$ cat config.mk
export PLATFORM = asap7
export DESIGN_NAME = scan_chain_ctrl
export DESIGN_NICKNAME = d
export VERILOG_FILES = /design/src/rtl/scan_chain_ctrl.sv
export SDC_FILE = /design/constraint.sdc
export NUM_CORES = 1
export LEC_CHECK = 0
export BUFFER_PORTS_ARGS = -buffer_cell BUFx2_ASAP7_75t_R
export CAP_MARGIN = 20
export CORE_MARGIN = 1
export CORE_UTILIZATION = 28
export CORNER = BC
export CTS_CLUSTER_SIZE = 30
export DETAILED_ROUTE_END_ITERATION = 6
export HOLD_SLACK_MARGIN = 6.0
export SYNTH_ARGS = -nofsm -noshare
export SYNTH_HDL_FRONTEND = slang
export SYNTH_SLANG_ARGS = --single-unit
$ cat constraint.sdc
# times in ps, capacitances in fF
create_clock -name CLK -period 253 [get_ports CLK]
set_input_delay 25.3 -clock CLK [delete_from_list [all_inputs] [get_ports CLK]]
set_output_delay 25.3 -clock CLK [all_outputs]
set_load 10 [all_outputs]
$ cat src/rtl/scan_chain_ctrl.sv
// Scan chain sequencer: shifts a stimulus pattern into an external scan chain,
// pulses one capture cycle, then shifts the captured chain contents back out.
module scan_chain_ctrl #(
    parameter int CHAIN_LEN = 32,
    parameter int CNT_W     = 8
) (
    input  logic                 CLK,
    input  logic                 RSTB,
    input  logic                 start,
    input  logic                 abort,
    input  logic [CHAIN_LEN-1:0] pattern,
    input  logic                 so_i,
    output logic                 se_o,
    output logic                 si_o,
    output logic                 busy,
    output logic                 done,
    output logic                 aborted,
    output logic [CHAIN_LEN-1:0] response
);

    typedef enum logic [2:0] {
        IDLE,
        LOAD,
        CAPTURE,
        UNLOAD,
        DONE
    } state_t;

    localparam logic [CNT_W-1:0] LAST_CNT = CNT_W'(CHAIN_LEN - 1);

    state_t               state_q, state_d;
    logic [CNT_W-1:0]     cnt_q, cnt_d;
    logic [CNT_W-1:0]     uidx_q, uidx_d;
    logic [CHAIN_LEN-1:0] shreg_q, shreg_d;
    logic [CHAIN_LEN-1:0] resp_q, resp_d;
    logic                 se_q, se_d;
    logic                 si_q, si_d;
    logic                 busy_q, busy_d;
    logic                 done_q, done_d;
    logic                 abt_q, abt_d;
    logic                 unl_q, unl_d;

    logic abort_take;
    logic last_cnt;

    assign abort_take = abort && (state_q inside {LOAD, CAPTURE, UNLOAD});
    assign last_cnt   = (cnt_q == LAST_CNT);

    // Outputs are registered from the current state, so the pins trail the
    // FSM by one cycle; unl_q/uidx_q mark which UNLOAD cycle the pins show.
    always_comb begin
        // NOTE: every signal gets a default before any branch so no path
        // leaves it unassigned, which would infer a latch.
        state_d = state_q;
        cnt_d   = cnt_q;
        shreg_d = shreg_q;
        resp_d  = resp_q;
        se_d    = 1'b0;
        si_d    = 1'b0;
        busy_d  = 1'b0;
        done_d  = 1'b0;
        abt_d   = 1'b0;
        unl_d   = 1'b0;
        uidx_d  = '0;

        // First so_i sample lands in the top bit, the last in bit 0.
        if (unl_q && !abort_take) begin
            for (int i = 0; i < CHAIN_LEN; i++) begin
                if (i == CHAIN_LEN - 1 - int'(uidx_q)) begin
                    resp_d[i] = so_i;
                end
            end
        end

        if (abort_take) begin
            state_d = IDLE;
            cnt_d   = '0;
            abt_d   = 1'b1;
        end else begin
            unique case (state_q)
                IDLE: begin
                    if (start && !abort) begin
                        state_d = LOAD;
                        cnt_d   = '0;
                        shreg_d = pattern;
                    end
                end
                LOAD: begin
                    se_d    = 1'b1;
                    si_d    = shreg_q[CHAIN_LEN-1];
                    busy_d  = 1'b1;
                    shreg_d = {shreg_q[CHAIN_LEN-2:0], 1'b0};
                    if (last_cnt) begin
                        state_d = CAPTURE;
                        cnt_d   = '0;
                    end else begin
                        cnt_d = cnt_q + CNT_W'(1);
                    end
                end
                CAPTURE: begin
                    busy_d  = 1'b1;
                    state_d = UNLOAD;
                    cnt_d   = '0;
                end
                UNLOAD: begin
                    se_d   = 1'b1;
                    busy_d = 1'b1;
                    unl_d  = 1'b1;
                    uidx_d = cnt_q;
                    if (last_cnt) begin
                        state_d = DONE;
                        cnt_d   = '0;
                    end else begin
                        cnt_d = cnt_q + CNT_W'(1);
                    end
                end
                DONE: begin
                    busy_d  = 1'b1;
                    done_d  = 1'b1;
                    state_d = IDLE;
                end
                default: begin
                    state_d = IDLE;
                    cnt_d   = '0;
                end
            endcase
        end
    end

    // NOTE: sequential state uses non-blocking assignments so every register
    // samples pre-edge values, independent of process ordering.
    always_ff @(posedge CLK or negedge RSTB) begin
        if (!RSTB) begin
            state_q <= IDLE;
            cnt_q   <= '0;
            uidx_q  <= '0;
            shreg_q <= '0;
            resp_q  <= '0;
            se_q    <= 1'b0;
            si_q    <= 1'b0;
            busy_q  <= 1'b0;
            done_q  <= 1'b0;
            abt_q   <= 1'b0;
            unl_q   <= 1'b0;
        end else begin
            state_q <= state_d;
            cnt_q   <= cnt_d;
            uidx_q  <= uidx_d;
            shreg_q <= shreg_d;
            resp_q  <= resp_d;
            se_q    <= se_d;
            si_q    <= si_d;
            busy_q  <= busy_d;
            done_q  <= done_d;
            abt_q   <= abt_d;
            unl_q   <= unl_d;
        end
    end

    assign se_o     = se_q;
    assign si_o     = si_q;
    assign busy     = busy_q;
    assign done     = done_q;
    assign aborted  = abt_q;
    assign response = resp_q;

endmodule

$ cat asap7_excerpts/config.mk
# Excerpt of asap7/config.mk
# The design's config.mk overrides what is set with ?=.
export DONT_USE_CELLS          = *x1p*_ASAP7* *xp*_ASAP7*
export DONT_USE_CELLS          += SDF* ICG*
export IO_PLACER_H             ?= M4
export IO_PLACER_V             ?= M5
export PLACE_DENSITY ?= 0.60
export MIN_ROUTING_LAYER       ?= M2
export MIN_CLK_ROUTING_LAYER   ?= M4
export MAX_ROUTING_LAYER       ?= M7
$ cat asap7_excerpts/tech.lef
# Excerpt of asap7/lef/asap7_tech_1x_201209.lef
LAYER M1
  TYPE ROUTING ;
  DIRECTION VERTICAL ;
  PITCH 0.036 ;
  WIDTH 0.018 ;
END M1
LAYER M2
  TYPE ROUTING ;
  DIRECTION HORIZONTAL ;
  WIDTH 0.018 ;
  PITCH 0.045 0.036 ;
END M2
LAYER M3
  TYPE ROUTING ;
  DIRECTION VERTICAL ;
  PITCH 0.036 ;
  WIDTH 0.018 ;
END M3
LAYER M4
  TYPE ROUTING ;
  DIRECTION HORIZONTAL ;
  PITCH 0.048 ;
  WIDTH 0.024 ;
END M4
LAYER M5
  TYPE ROUTING ;
  DIRECTION VERTICAL ;
  PITCH 0.048 ;
  WIDTH 0.024 ;
END M5
LAYER M6
  TYPE ROUTING ;
  DIRECTION HORIZONTAL ;
  PITCH 0.064 ;
  WIDTH 0.032 ;
END M6
LAYER M7
  TYPE ROUTING ;
  DIRECTION VERTICAL ;
  PITCH 0.064 ;
  WIDTH 0.032 ;
  TYPE ROUTING ;
  DIRECTION VERTICAL ;
END M7
# Excerpt of asap7/lef/asap7sc7p5t_28_R_1x_220121a.lef
SITE asap7sc7p5t
  CLASS CORE ;
  SIZE 0.054 BY 0.270 ;
END asap7sc7p5t
$ cat asap7_excerpts/setRC.tcl
# Excerpt of asap7/setRC.tcl
# Resistance in kohm and capacitance in fF, per um of wire. Final timing uses extracted values instead.
set_layer_rc -layer M2 -resistance 4.62311E-02 -capacitance 1.84542E-01
set_layer_rc -layer M3 -resistance 3.63251E-02 -capacitance 1.53955E-01
set_layer_rc -layer M4 -resistance 2.03083E-02 -capacitance 1.89434E-01
set_layer_rc -layer M5 -resistance 1.93005E-02 -capacitance 1.71593E-01
set_layer_rc -layer M6 -resistance 1.18619E-02 -capacitance 1.76146E-01
set_layer_rc -layer M7 -resistance 1.25311E-02 -capacitance 1.47030E-01
set_wire_rc -signal -resistance 3.23151E-02 -capacitance 1.73323E-01
set_wire_rc -clock -resistance 5.13971E-02 -capacitance 1.44549E-01
$ cat asap7_excerpts/cells.lib
/* Excerpt of the cell library that the flow read, with its values unchanged. Cells: for some kinds
   of gate, the type with the most total area after synthesis of the first run. It also covers part
   of the worst setup path after layout of the first run. Delay tables are given for some arcs of
   that path. Units and nominal conditions, the same in each file, are given once. Other cells,
   attributes and tables are omitted. */
/* asap7/lib/NLDM/asap7sc7p5t_AO_RVT_FF_nldm_211120.lib.gz */
library (asap7sc7p5t_AO_RVT_FF_nldm_211120) {
  delay_model : table_lookup;
  capacitive_load_unit (1,ff);
  leakage_power_unit : "1pW";
  time_unit : "1ps";
  voltage_unit : "1V";
  nom_temperature : 0;
  nom_voltage : 0.77;
  operating_conditions (PVT_0P77V_0C) {
    process : 1;
    temperature : 0;
    voltage : 0.77;
  }
  cell (AO21x1_ASAP7_75t_R) {
    area : 0.08748;
    leakage_power () {
      value : 82.0151;
    }
    pin (Y) {
      direction : output;
      function : "(A1 * A2) + (B)";
      max_capacitance : 46.08;
    }
    pin (A1) {
      direction : input;
      capacitance : 0.620008;
    }
    pin (A2) {
      direction : input;
      capacitance : 0.634173;
    }
    pin (B) {
      direction : input;
      capacitance : 0.634463;
    }
  }
}
/* asap7/lib/NLDM/asap7sc7p5t_OA_RVT_FF_nldm_211120.lib.gz */
library (asap7sc7p5t_OA_RVT_FF_nldm_211120) {
  lu_table_template (delay_template_7x7_x1) {
    variable_1 : input_net_transition;
    variable_2 : total_output_net_capacitance;
  }
  cell (OA21x2_ASAP7_75t_R) {
    area : 0.10206;
    leakage_power () {
      value : 118.393;
    }
    pin (Y) {
      direction : output;
      function : "(A1 * B) + (A2 * B)";
      max_capacitance : 92.16;
      timing () {
        related_pin : "A2";
        timing_sense : positive_unate;
        timing_type : combinational;
        cell_rise (delay_template_7x7_x1) {
          index_1 ("5, 10, 20, 40, 80, 160, 320");
          index_2 ("1.44, 2.88, 5.76, 11.52, 23.04, 46.08, 92.16");
          values ( \
            "15.2143, 17.7537, 22.1247, 30.0631, 45.4002, 75.8248, 136.576", \
            "16.5926, 19.1316, 23.4977, 31.4478, 46.7988, 77.2226, 137.975", \
            "19.3188, 21.8512, 26.2193, 34.1652, 49.5141, 79.9477, 140.704", \
            "23.0486, 25.6471, 30.0836, 38.1596, 53.4996, 83.9296, 144.691", \
            "27.9889, 30.6304, 35.08, 43.1209, 58.5988, 89.0958, 149.844", \
            "34.1235, 36.9987, 41.5767, 49.6588, 64.9275, 95.4723, 156.282", \
            "41.4966, 44.7201, 49.645, 57.9895, 73.3779, 103.632, 164.604" \
          );
        }
      }
    }
    pin (A1) {
      direction : input;
      capacitance : 0.618357;
    }
    pin (A2) {
      direction : input;
      capacitance : 0.64849;
    }
    pin (B) {
      direction : input;
      capacitance : 0.636321;
    }
  }
}
/* asap7/lib/NLDM/asap7sc7p5t_SIMPLE_RVT_FF_nldm_211120.lib.gz */
library (asap7sc7p5t_SIMPLE_RVT_FF_nldm_250407) {
  cell (AND4x1_ASAP7_75t_R) {
    area : 0.10206;
    cell_leakage_power : 60.849;
    leakage_power () {
      value : 60.849;
    }
    pin (Y) {
      direction : output;
      function : "(A * B * C * D)";
      max_capacitance : 46.08;
    }
    pin (A) {
      direction : input;
      capacitance : 0.65759;
    }
    pin (B) {
      direction : input;
      capacitance : 0.613859;
    }
    pin (C) {
      direction : input;
      capacitance : 0.612111;
    }
    pin (D) {
      direction : input;
      capacitance : 0.630056;
    }
  }
}
/* asap7/lib/NLDM/asap7sc7p5t_SEQ_RVT_FF_nldm_220123.lib */
library (asap7sc7p5t_SEQ_RVT_FF_nldm_220123) {
  lu_table_template (delay_template_7x7) {
    variable_1 : input_net_transition;
    variable_2 : total_output_net_capacitance;
  }
  cell (DFFASRHQNx1_ASAP7_75t_R) {
    area : 0.37908;
    leakage_power () {
      value : 190.671;
    }
    pin (QN) {
      direction : output;
      function : "IQN";
      max_capacitance : 46.08;
      timing () {
        related_pin : "CLK";
        timing_sense : non_unate;
        timing_type : rising_edge;
        cell_rise (delay_template_7x7) {
          index_1 ("5, 10, 20, 40, 80, 160, 320");
          index_2 ("0.72, 1.44, 2.88, 5.76, 11.52, 23.04, 46.08");
          values ( \
            "36.9439, 40.4758, 46.3054, 55.9834, 72.4464, 103.23, 163.707", \
            "38.459, 42.001, 47.8334, 57.5094, 74.0094, 104.727, 165.441", \
            "41.1668, 44.7092, 50.5411, 60.2201, 76.7139, 107.432, 168.159", \
            "45.1073, 48.6359, 54.4694, 64.1477, 80.6348, 111.372, 172.001", \
            "50.24, 53.786, 59.6159, 69.2883, 85.7843, 116.456, 177.253", \
            "56.9003, 60.432, 66.263, 75.9417, 92.3965, 123.158, 183.723", \
            "64.9872, 68.507, 74.3301, 83.9773, 100.474, 131.281, 191.669" \
          );
        }
      }
    }
    pin (CLK) {
      direction : input;
      capacitance : 0.503152;
    }
    pin (D) {
      direction : input;
      capacitance : 0.623429;
    }
    pin (RESETN) {
      direction : input;
      capacitance : 0.802909;
    }
    pin (SETN) {
      direction : input;
      capacitance : 1.16446;
    }
    ff (IQN,IQNN) {
      clear : "!SETN";
      clocked_on : "CLK";
      next_state : "!D";
      preset : "!RESETN";
    }
  }
}
Cells and area after synthesis of the first run, for the excerpt's cell types
Instances and area: DFFASRHQNx1 (count 89, area of all instances 33.738 um^2); AO21x1 (count 79, area of all instances 6.911 um^2); AND4x1 (count 53, area of all instances 5.409 um^2); OA21x2 (count 52, area of all instances 5.307 um^2); other types (27) (count 285, area of all instances 23.751 um^2); all cells (count 558, area of all instances 75.116 um^2).

Slew, load and delay along the final worst setup path of the first run
Loads are pin plus wire capacitance. Wire resistance can move a delay away from a plain table lookup.

Path type: flip-flop to flip-flop. Launch clock arrival: 48.0 ps.

Arc by arc: DFFASRHQNx1 (pins CLK->QN, edges rise->rise, wire delay to the input 0.0 ps, input transition 20.1 ps, fanout 6, load 4.59 fF, arc delay 56.1 ps, output arrival 104.1 ps); AND2x2 (pins A->Y, edges rise->rise, wire delay to the input 0.4 ps, input transition 38.7 ps, fanout 3, load 2.10 fF, arc delay 20.9 ps, output arrival 125.3 ps); OR3x1 (pins C->Y, edges rise->rise, wire delay to the input 0.1 ps, input transition 10.9 ps, fanout 2, load 3.77 fF, arc delay 20.7 ps, output arrival 146.2 ps); BUFx6f (pins A->Y, edges rise->rise, wire delay to the input 0.7 ps, input transition 25.7 ps, fanout 43, load 39.30 fF, arc delay 23.7 ps, output arrival 170.5 ps); AND5x1 (pins B->Y, edges rise->rise, wire delay to the input 22.0 ps, input transition 80.0 ps, fanout 1, load 0.78 fF, arc delay 38.1 ps, output arrival 230.6 ps); OA21x2 (pins A2->Y, edges rise->rise, wire delay to the input 0.1 ps, input transition 13.7 ps, fanout 1, load 0.77 fF, arc delay 16.4 ps, output arrival 247.0 ps).

Arrival: 247.1 ps. Required time: 288.1 ps. Path slack: 41.0 ps.

==> impl_results.md, run 1 <==
- Commonest register cell after synthesis: DFFASRHQNx1_ASAP7_75t_R
- Via-per-instance ratio: 6.78
- RSZ-0062 raised after global routing: false
- GRT Residual Overflow: 0
- Yosys warning total: 1
- Max-cap violation count: 0
- Total of endpoints with negative setup slack in the final report: 0
- Quantity of I/O buffers inserted on ports: 73
- Worst EP required: 288 ps
- Library cells used by synthesis: 31
- Xor-xnor portion of the synthesized cell area: 0.233%
- Int Power: 0.000656 W
- Sinks on Clock Net: 89
- Beginning of the worst register-to-register path: state_q[0]$_DFFE_PN0P_
- Async S/R FF share, synth: 100%
- Rel. slew slack: 62.5%
- List of most frequent post-synthesis cells: 89 x DFFASRHQNx1_ASAP7_75t_R, 88 x INVx1_ASAP7_75t_R, 79 x AO21x1_ASAP7_75t_R
- Endpoint of the worst register-to-register path: response[11]$_DFFE_PN0P_
- Area inside the core boundary: 264 sq um
- Pin count of the biggest net entering global routing: 51
- Inserted Clock Buffers: 9
- Final HPWL from detailed placement: 1070 um
- Switching component of the power: 0.000336 W
- Share of the yosys chip area belonging to registers: 44.9%
- Combinational group share of total power: 24.1%
- R2R depth: 5
- Switching power as a share of total power: 33.9%
- Fraction of power consumed by the clock network: 32.5%
- Overall via count from detail_route: 5759
- Number of global-route vias before repair: 5222
- Synthesized-area fraction occupied by and/or/nand/nor cells: 24.2%
- Element type at the critical path start: flop
- Final WL: 1640 um
- Total leakage power: 41.9 nW
- Post-CTS clock slew at the launch and capture registers of the worst setup and hold paths: 25 ps
- Total track usage: 5.80%
- Max rail drop VDD: 0.00362 V
- Post-cts resize count: 0
- Top metal layer carrying routed signals: M5
- Floorplan die width: 18.4 um
- Violation count after the first detailed-routing iteration: 198
- Fin nets: 763
- Worst path arrival time: 247 ps
- Routed M3 length: 767 um
- Number of iterations in the first detailed-routing pass: 4
- Cell count after synthesis: 558
- Root buffer cell: BUFx4_ASAP7_75t_R
- Worst-case clock buffer depth: 2
- Library cell contributing the largest single delay on the critical path: DFFASRHQNx1_ASAP7_75t_R
- Crit end category: flop
- Time the worst path needs with I/O delays and setup: 212 ps
- Path type of the worst min-delay path: primary input to asynchronous set/reset pin
- Finished Core Util: 33.8%
- Proportion of layout cells with a drive suffix above 1: 29.3%
- Area growth, synth to finish: 18.8%
- Area of the mapped netlist: 75.1 sq um
- Share of the synthesized area in the top cell type: 44.9%
- Yosys top cell by area: DFFASRHQNx1_ASAP7_75t_R
- Slew Limit Fails: 0
- PD cells: 11100 nW/um^2
- Hold Violations, Final: 0
- Combinational family with the most area after synthesis: simple AND/OR/NAND/NOR gates
- Sequential share of power: 43.4%
- Top-level port count: 74
- Avg Synthesized Cell Area: 0.135 sq um
- Sum of negative setup slack: 0 ps
- Result of the run: finished clean
- # H-tree levels: 3
- Post-route DRC violation count: 0
- Post-DR wirelength/cell: 1.93 um
- Clock latency reported for the late side of the worst-skew pair: 50 ps
- Global-route wire length before repair: 2610 um
- DIE HEIGHT: 18.4 um
- TritonCTS clock tree: done
- Most common cell in the synthesized netlist: DFFASRHQNx1_ASAP7_75t_R
- Transition at the pin with the smallest max-transition slack: 120 ps
- Max stage delay on crit path: 56 ps
- Final worst clock skew: 4.56 ps
- Yosys reg bits: 89
- Fraction of the mapped netlist area in compound gates: 18.9%
- Count of antenna diodes in the layout: 0
- Adder-cell share of the synthesized area: 0%
- Final clock period utilization by the worst path: 83.8%
- Ranking of synthesized cells by area: DFFASRHQNx1_ASAP7_75t_R 45%, AO21x1_ASAP7_75t_R 9.2%, AND4x1_ASAP7_75t_R 7.2%
- Highest fanout seen on the critical path: 43
- WS Path Type: flop to flop
- F_max: 4720 MHz
- Worst reg-to-reg setup slack: 41 ps
- M4 layer wire length in the routed design: 139 um
- M2 layer wirelength in the final routing: 678 um
- Row cnt: 60
- CP Cell Sequence: AND2x2 > OR3x1 > BUFx6f > AND5x1 > OA21x2
- Post-detailed-route count of antenna-violating nets: 0
- Final Wtd Congestion: 0.559
- Initial core utilization: 28.4%
- Die area: 338 sq um
metal layers:
layer / vias to the layer above / track usage (%)
M1: 2219 / -
M2: 3184 / 14.5
M3: 303 / 10.8
M4: 53 / 1.60
M5: 0 / 1.68
M6: 0 / 0
M7: - / 0
power by group through the flow:
stage	logic [W]	registers (W)	clock network (W)
floorplan	0.000205	0.000435	0
global placement	0.000226	0.000442	0
detailed placement	0.000227	0.000443	0
CTS	0.000240	0.000431	0.000329
global route	0.000251	0.000433	0.000345
finish	0.000239	0.000431	0.000322
state kept, by name, indices dropped and copies added (netlist names), 3 cells and up:
signal,flops
response,32
state_q,3
uidx_q,8
shreg_q,32
cnt_q,8
per-stage QoR:
step / instance area (sq um) / worst slack (ps) / total power, W / std cells / hold WS (ps)
floorplan: 79.0 / 70.6 / 0.000639 / 646 / 8.40
global placement: 84.8 / 56.0 / 0.000669 / 799 / 41.1
detailed placement: 84.8 / 54.1 / 0.000669 / 799 / 41.0
CTS: 89.2 / 51.3 / 0.00100 / 850 / 8.52
global route: 89.2 / 39.3 / 0.00103 / 850 / 7.91
finish: 89.2 / 41.0 / 0.000992 / 850 / 7.88
cell families (layout without fill, tap and decap cells):
kind of cell | count (synthesis) | in the layout
xor gates and xnor gates | 1 | 1
other | 1 | 89
AOI/OAI and AO/OA | 146 | 146
buffers and inverters | 148 | 232
DFF | 89 | 89
and+or+nand+nor | 173 | 173
worst max path at each step:
stage,depth (start not counted),end,start
CTS,4,response[4]$_DFFE_PN0P_,uidx_q[4]$_DFF_PN0_
global route,5,response[19]$_DFFE_PN0P_,state_q[0]$_DFFE_PN0P_
global placement,4,response[4]$_DFFE_PN0P_,uidx_q[4]$_DFF_PN0_
finish,5,response[11]$_DFFE_PN0P_,state_q[0]$_DFFE_PN0P_
floorplan,7,response[0]$_DFFE_PN0P_,state_q[0]$_DFFE_PN0P_
detailed placement,4,response[4]$_DFFE_PN0P_,uidx_q[4]$_DFF_PN0_
critical path, delay by kind of cell (launching register included):
family	cells	cell delay, ps
simple gates	3	80
flops	1	56
buf+inv	1	24
compound gates	1	16
final cells by class:
cell class	instances	area, sq um
inverter	92	4.14
sequential	89	33.7
multi-input combinational	320	32.6
timing repair buffer	125	9.52
tie	89	3.89
tap	120	3.50
clock buffer	10	1.15
fill	1302	175
clock inverter	5	0.671
cell usage in the layout (no fill, tap or decap), drive strengths merged, types with 2 or more instances in the layout:
| master | n |
|---|---|
| BUF | 135 |
| INV | 96 |
| DFFASRHQN | 89 |
| TIEHI | 89 |
| AO21 | 81 |
| AND4 | 53 |
| OA21 | 52 |
| AND5 | 23 |
| OR4 | 20 |
| OR5 | 18 |
| NOR2 | 14 |
| AND2 | 11 |
| NAND3 | 11 |
| AND3 | 9 |
| OR3 | 7 |
| NAND2 | 7 |
| AOI21 | 4 |
| OAI21 | 4 |
| OA211 | 2 |
timing repair:
action | CTS | global route
hold buffers | 36 | 0
setup buffers | 0 | 0
endpoints found under the hold margin | 67 | 0
Note: power is estimated with default switching activity, not from simulation.
==> run 2: changes to the inputs <==
Clock period 253 ps to 200 ps, I/O delays scaled along.
==> run 2 against run 1 <==
Largest cell class unchanged; via count rose by 3.0%; utilization rose by 1.0 points; first-iteration DRC count fell by 5.1%; register-to-register slack got worse by 34 ps; sequential share of layout area fell by 1.1 points; setup slack got worse by 34 ps; final area rose by 3.0%; combinational power rose by 38%; clock power rose by 29%.
==> impl_results.md, run 2 (synthesis results as in run 1) <==
- Result of the run: finished clean
- Final clock period utilization by the worst path: 96.5% (+13 points)
- Root buffer cell: BUFx4_ASAP7_75t_R
- Overall via count from detail_route: 5929 (+3.0%)
- Global-route wire length before repair: 2660 um (+1.8%)
- M2 layer wirelength in the final routing: 663 um (-2.2%)
- Most common library cell in the layout ignoring fill and taps: BUFx2_ASAP7_75t_R
- Slew Limit Fails: 0 (unchanged)
- Number of iterations in the first detailed-routing pass: 3 (-1)
- Hold Buf Count CTS: 55 (+53%)
- Total of endpoints with negative setup slack in the final report: 0 (unchanged)
- Floorplan die width: 18.4 um (unchanged)
- Post-CTS setup buffer count: 0 (unchanged)
- Finished layout cell area: 91.9 sq um (+3.0%)
- Time the worst path needs with I/O delays and setup: 193 ps (-19.1 ps)
- Hold Violations, Final: 0 (unchanged)
- Crit end category: flop
- Row cnt: 60 (unchanged)
- Finished Core Util: 34.8% (+1.0 points)
- DIE HEIGHT: 18.4 um (unchanged)
- Minimum setup slack in the final design: 7.08 ps (-33.9 ps)
- Area inside the core boundary: 264 sq um (unchanged)
- Post-CTS clock slew at the launch and capture registers of the worst setup and hold paths: 22 ps (-2 ps)
- Worst EP required: 236 ps (-52 ps)
- Clock latency reported for the late side of the worst-skew pair: 50 ps (about the same)
- Sinks on Clock Net: 89 (unchanged)
- Worst path arrival time: 229 ps (-18 ps)
- Sum of negative setup slack: 0 ps (unchanged)
- # H-tree levels: 3 (unchanged)
- Leading cell types in the layout, fill and taps excluded: 129 x BUFx2_ASAP7_75t_R, 89 x DFFASRHQNx1_ASAP7_75t_R, 89 x TIEHIx1_ASAP7_75t_R, 88 x INVx1_ASAP7_75t_R, 79 x AO21x1_ASAP7_75t_R
- Via-per-instance ratio: 6.73 (-0.67%)
- Max rail drop VDD: 0.00383 V (+6.0%)
- Routed M3 length: 803 um (+4.7%)
- GRT Residual Overflow: 0 (unchanged)
- Post-cts resize count: 0 (unchanged)
- Post-place setup slack: 11.5 ps (-42.6 ps)
- Final worst clock skew: 4.32 ps (-0.240 ps)
- RSZ-0062 raised after global routing: false
- Initial core utilization: 28.4% (unchanged)
- Rel. slew slack: 74.0% (+12 points)
- Violation count after the first detailed-routing iteration: 188 (-5.1%)
- Count of antenna diodes in the layout: 0 (unchanged)
- Pin count of the biggest net entering global routing: 67 (+31%)
- Total leakage power: 44.5 nW (+6.2%)
- Path type of the worst min-delay path: primary input to flop
- F_max: 5180 MHz (+9.9%)
- M4 layer wire length in the routed design: 125 um (-10%)
- Highest fanout seen on the critical path: 43 (unchanged)
- Element type at the critical path start: flop
- Inserted Clock Buffers: 9 (unchanged)
- Worst-case clock buffer depth: 2 (unchanged)
- Area growth, synth to finish: 22.3%
- Top-level port count: 74 (unchanged)
- TritonCTS clock tree: done
- Post-route DRC violation count: 0 (unchanged)
- Transition at the pin with the smallest max-transition slack: 83.1 ps (-36.8 ps)
- Fin nets: 793 (+3.9%)
- Max-cap violation count: 0 (unchanged)
- PD cells: 13900 nW/um^2 (+25%)
- Die area: 338 sq um (unchanged)
- Placed cell areas: 85.9 sq um (+1.3%)
- Post-DR wirelength/cell: 1.88 um (-2.5%)
- Quantity of I/O buffers inserted on ports: 73 (unchanged)
- Final Wtd Congestion: 0.559 (about the same)
- WS Path Type: flop to flop
- Total track usage: 5.88% (+0.083 points)
- Final HPWL from detailed placement: 1080 um (+0.84%)
- Post-detailed-route count of antenna-violating nets: 0 (unchanged)
- Final WL: 1650 um (+1.0%)
- Number of global-route vias before repair: 5372 (+2.9%)
- Number of filler instances in the final layout: 1316 (+1.1%)
- Proportion of layout cells with a drive suffix above 1: 32.2% (+2.9 points)
-- run 2: changes by cell type in the layout (fill, tap and decap cells not counted), moves of 2 or more --
cell                before  now
BUFx2_ASAP7_75t_R      109  129
BUFx3_ASAP7_75t_R       13   19
BUFx6f_ASAP7_75t_R       3    7
INVx4_ASAP7_75t_R        3    1
INVx5_ASAP7_75t_R        1    4
-- run 2: final timing paths --
kind | cells after the start | from | slack (ps) | endpoint
worst max-delay path | 5 | state_q[1]$_DFFE_PN0P_ | 7 | response[12]$_DFFE_PN0P_
worst min-delay path | 4 | pattern[28] | 8 | shreg_q[28]$_DFFE_PN0P_
worst max register to register | 5 | state_q[1]$_DFFE_PN0P_ | 7 | response[12]$_DFFE_PN0P_
worst min register to register | 1 | response[2]$_DFFE_PN0P_ | 41 | response[2]$_DFFE_PN0P_
max in group asynchronous | 4 | RSTB | 163 | response[17]$_DFFE_PN0P_
min in group asynchronous | 4 | RSTB | 12 | shreg_q[11]$_DFFE_PN0P_
-- run 2: worst max-delay path, cell delays in order (launching register included) --
cell and delay [ps]:
DFFASRHQNx1_ASAP7_75t_R 47, AND2x2_ASAP7_75t_R 20, OR3x1_ASAP7_75t_R 21, BUFx6f_ASAP7_75t_R 29, AND5x1_ASAP7_75t_R 35, OA21x2_ASAP7_75t_R 16
-- run 2: stage by stage --
step	hold slack (ps)	power, W	cells
after floorplan	3.10	0.000809	646
after global placement	32.5	0.000855	809
after detailed placement	32.0	0.000856	809
after CTS	6.33	0.00129	880
after global routing	6.23	0.00133	881
final	7.54	0.00128	881
-- run 2: layer usage --
layer / vias up / GRT usage (%) / share of wire [%]
M1: 2281 / - / -
M2: 3280 / 14.2 / 40
M3: 308 / 11.2 / 49
M4: 60 / 1.34 / 7.6
M5: 0 / 2.14 / 3.7
M6: 0 / 0 / 0
M7: - / 0 / 0
-- run 2: cell type report --
class                   count  area (sq um)  area share [%]
repair buffers            155          12.1            13.2
inverters                  92          4.14            4.51
well taps                 120          3.50            3.81
clock inverters             6         0.802           0.873
flip-flops and latches     89          33.7            36.7
clock buffers              10          1.09            1.19
multi-input cells         320          32.6            35.5
tie cells                  89          3.89            4.24
-- run 2: where the power goes --
group / switching [W] / total (W) / internal, W
Clock: 0.000259 / 0.000414 / 0.000155
Combinational: 0.000165 / 0.000329 / 0.000164
Sequential: 0.0000173 / 0.000537 / 0.000520
Total: 0.000442 / 0.00128 / 0.000839
==> run 3: changes to the inputs <==
Settings changed: RECOVER_POWER from default to 50.
==> run 3 against run 2 <==
Sequential share of layout area about the same; clock-buffer cell count unchanged; cell count unchanged; clock power about the same; utilization about the same; sequential power about the same; clock skew up 0.17 ps; final area about the same; largest power group unchanged; highest routed layer unchanged.
==> impl_results.md, run 3 (synthesis results as in run 1) <==
- Total design power: 0.00128 W (about the same)
- Total leakage power: 44.4 nW (-0.24%)
- Worst path arrival time: 230 ps (about the same)
- Row cnt: 60 (unchanged)
- Sum of negative setup slack: 0 ps (unchanged)
- Element type at the critical path start: flop
- Area taken by multi-input logic gates: 32.6 sq um (unchanged)
- Fin nets: 793 (unchanged)
- Pin count of the biggest net entering global routing: 67 (unchanged)
- Total track usage: 5.88% (unchanged)
- Number of global-route vias before repair: 5372 (unchanged)
- Area growth, synth to finish: 22.2% (about the same)
- Clock latency reported for the late side of the worst-skew pair: 50 ps (about the same)
- Inserted Clock Buffers: 9 (unchanged)
- Worst EP required: 237 ps (about the same)
- Final Wtd Congestion: 0.559 (unchanged)
- Placed insts: 809 (unchanged)
- Post-CTS clock slew at the launch and capture registers of the worst setup and hold paths: 23 ps (about the same)
- # H-tree levels: 3 (unchanged)
- Transition at the pin with the smallest max-transition slack: 133 ps (+49.6 ps)
- Highest fanout seen on the critical path: 43 (unchanged)
- Final HPWL from detailed placement: 1080 um (unchanged)
- Proportion of layout cells with a drive suffix above 1: 32.2% (unchanged)
- Die area: 338 sq um (unchanged)
- Post-route DRC violation count: 0 (unchanged)
- Violation count after the first detailed-routing iteration: 182 (-3.2%)
- F_max: 5160 MHz (-0.50%)
- Initial core utilization: 28.4% (unchanged)
- Max rail drop VDD: 0.00383 V (about the same)
- Post-CTS setup buffer count: 0 (unchanged)
- DIE HEIGHT: 18.4 um (unchanged)
- Area inside the core boundary: 264 sq um (unchanged)
- Via-per-instance ratio: 6.75 (+0.34%)
- Quantity of I/O buffers inserted on ports: 73 (unchanged)
- Final non-filler cell total: 881 (unchanged)
- Count of antenna diodes in the layout: 0 (unchanged)
- Most common library cell in the layout ignoring fill and taps: BUFx2_ASAP7_75t_R
- Number of iterations in the first detailed-routing pass: 3 (unchanged)
- Global-route wire length before repair: 2660 um (unchanged)
- GRT Residual Overflow: 0 (unchanged)
- Floorplan die width: 18.4 um (unchanged)
- Total of endpoints with negative setup slack in the final report: 0 (unchanged)
- Rel. slew slack: 58.5% (-16 points)
- Final clock period utilization by the worst path: 96.9% (+0.48 points)
- Result of the run: finished clean
- Top-level port count: 74 (unchanged)
- Slew Limit Fails: 0 (unchanged)
- Final worst clock skew: 4.48 ps (+0.167 ps)
- TritonCTS clock tree: done
- WS Path Type: flop to flop
- Max-cap violation count: 0 (unchanged)
- Crit end category: flop
- Final WL: 1650 um (about the same)
- Post-DR wirelength/cell: 1.88 um (about the same)
- RSZ-0062 raised after global routing: false
- Worst-case clock buffer depth: 2 (unchanged)
- Combined flip-flop and latch cell area: 33.7 sq um (unchanged)
- Root buffer cell: BUFx4_ASAP7_75t_R
- Sinks on Clock Net: 89 (unchanged)
- Leading cell types in the layout, fill and taps excluded: 131 x BUFx2_ASAP7_75t_R, 89 x DFFASRHQNx1_ASAP7_75t_R, 89 x TIEHIx1_ASAP7_75t_R, 88 x INVx1_ASAP7_75t_R, 79 x AO21x1_ASAP7_75t_R
- Time the worst path needs with I/O delays and setup: 194 ps (+0.962 ps)
- Final hold slack: 7.52 ps (-0.0216 ps)
- Number of filler instances in the final layout: 1317 (+0.076%)
- Path type of the worst min-delay path: primary input to flop
- Post-detailed-route count of antenna-violating nets: 0 (unchanged)
- Overall via count from detail_route: 5949 (+0.34%)
- PD cells: 14000 nW/um^2 (about the same)
- Worst reg-to-reg setup slack: 6 ps (about the same)
- Hold Violations, Final: 0 (unchanged)
run 3: worst max-delay path, stage by stage (launching register included):
cell	delay, ps
DFFASRHQNx1_ASAP7_75t_R	47
AND2x2_ASAP7_75t_R	20
OR3x1_ASAP7_75t_R	21
BUFx6f_ASAP7_75t_R	29
AND5x1_ASAP7_75t_R	35
OA21x2_ASAP7_75t_R	16
run 3: worst paths after layout:
path	start	endpoint	depth (start not counted)
setup / recovery	state_q[1]$_DFFE_PN0P_	response[12]$_DFFE_PN0P_	5
hold / removal	pattern[28]	shreg_q[28]$_DFFE_PN0P_	4
setup reg to reg	state_q[1]$_DFFE_PN0P_	response[12]$_DFFE_PN0P_	5
hold reg to reg	response[2]$_DFFE_PN0P_	response[2]$_DFFE_PN0P_	1
max in group asynchronous	RSTB	cnt_q[3]$_DFFE_PN0P_	4
min in group asynchronous	RSTB	shreg_q[0]$_DFFE_PN0P_	4
run 3: final cells by class:
class                      count  share of cell area (%)
clock buffer                  10                    1.19
clock inverter                 6                   0.874
inverter                      92                    4.51
multi-input combinational    320                    35.5
sequential                    89                    36.8
tap                          120                    3.81
tie                           89                    4.24
timing repair buffer         155                    13.1
run 3: through the flow:
stage               worst slack, ps  cell area (sq um)  utilization [%]
finish                         6.12               91.8             34.7
global route                   2.54               91.8             34.7
CTS                            8.08               91.8             34.7
detailed placement             11.5               85.9             32.5
global placement               11.8               85.9             32.5
floorplan                      17.6               79.0                -
run 3: report_power, final:
part	switching, W	total (W)	internal (W)
registers	0.0000173	0.000537	0.000520
clock network	0.000260	0.000415	0.000155
logic	0.000165	0.000329	0.000164
total	0.000442	0.00128	0.000838
run 3: metal layers:
| metal | vias to the layer above | routed length [um] | track usage (%) |
|---|---|---|---|
| M3 | 322 | 800 | 11.2 |
| M5 | 0 | 62 | 2.14 |
| M4 | 60 | 128 | 1.34 |
| M6 | 0 | 0 | 0 |
| M2 | 3286 | 662 | 14.2 |
| M7 | - | 0 | 0 |
| M1 | 2281 | - | - |
run 3: what timing repair did:
| action | 4_1_cts | 5_1_grt |
|---|---|---|
| endpoints found under the hold margin | 51 | 1 |
| hold buffers | 55 | 1 |
| gates resized for setup | 0 | 0 |
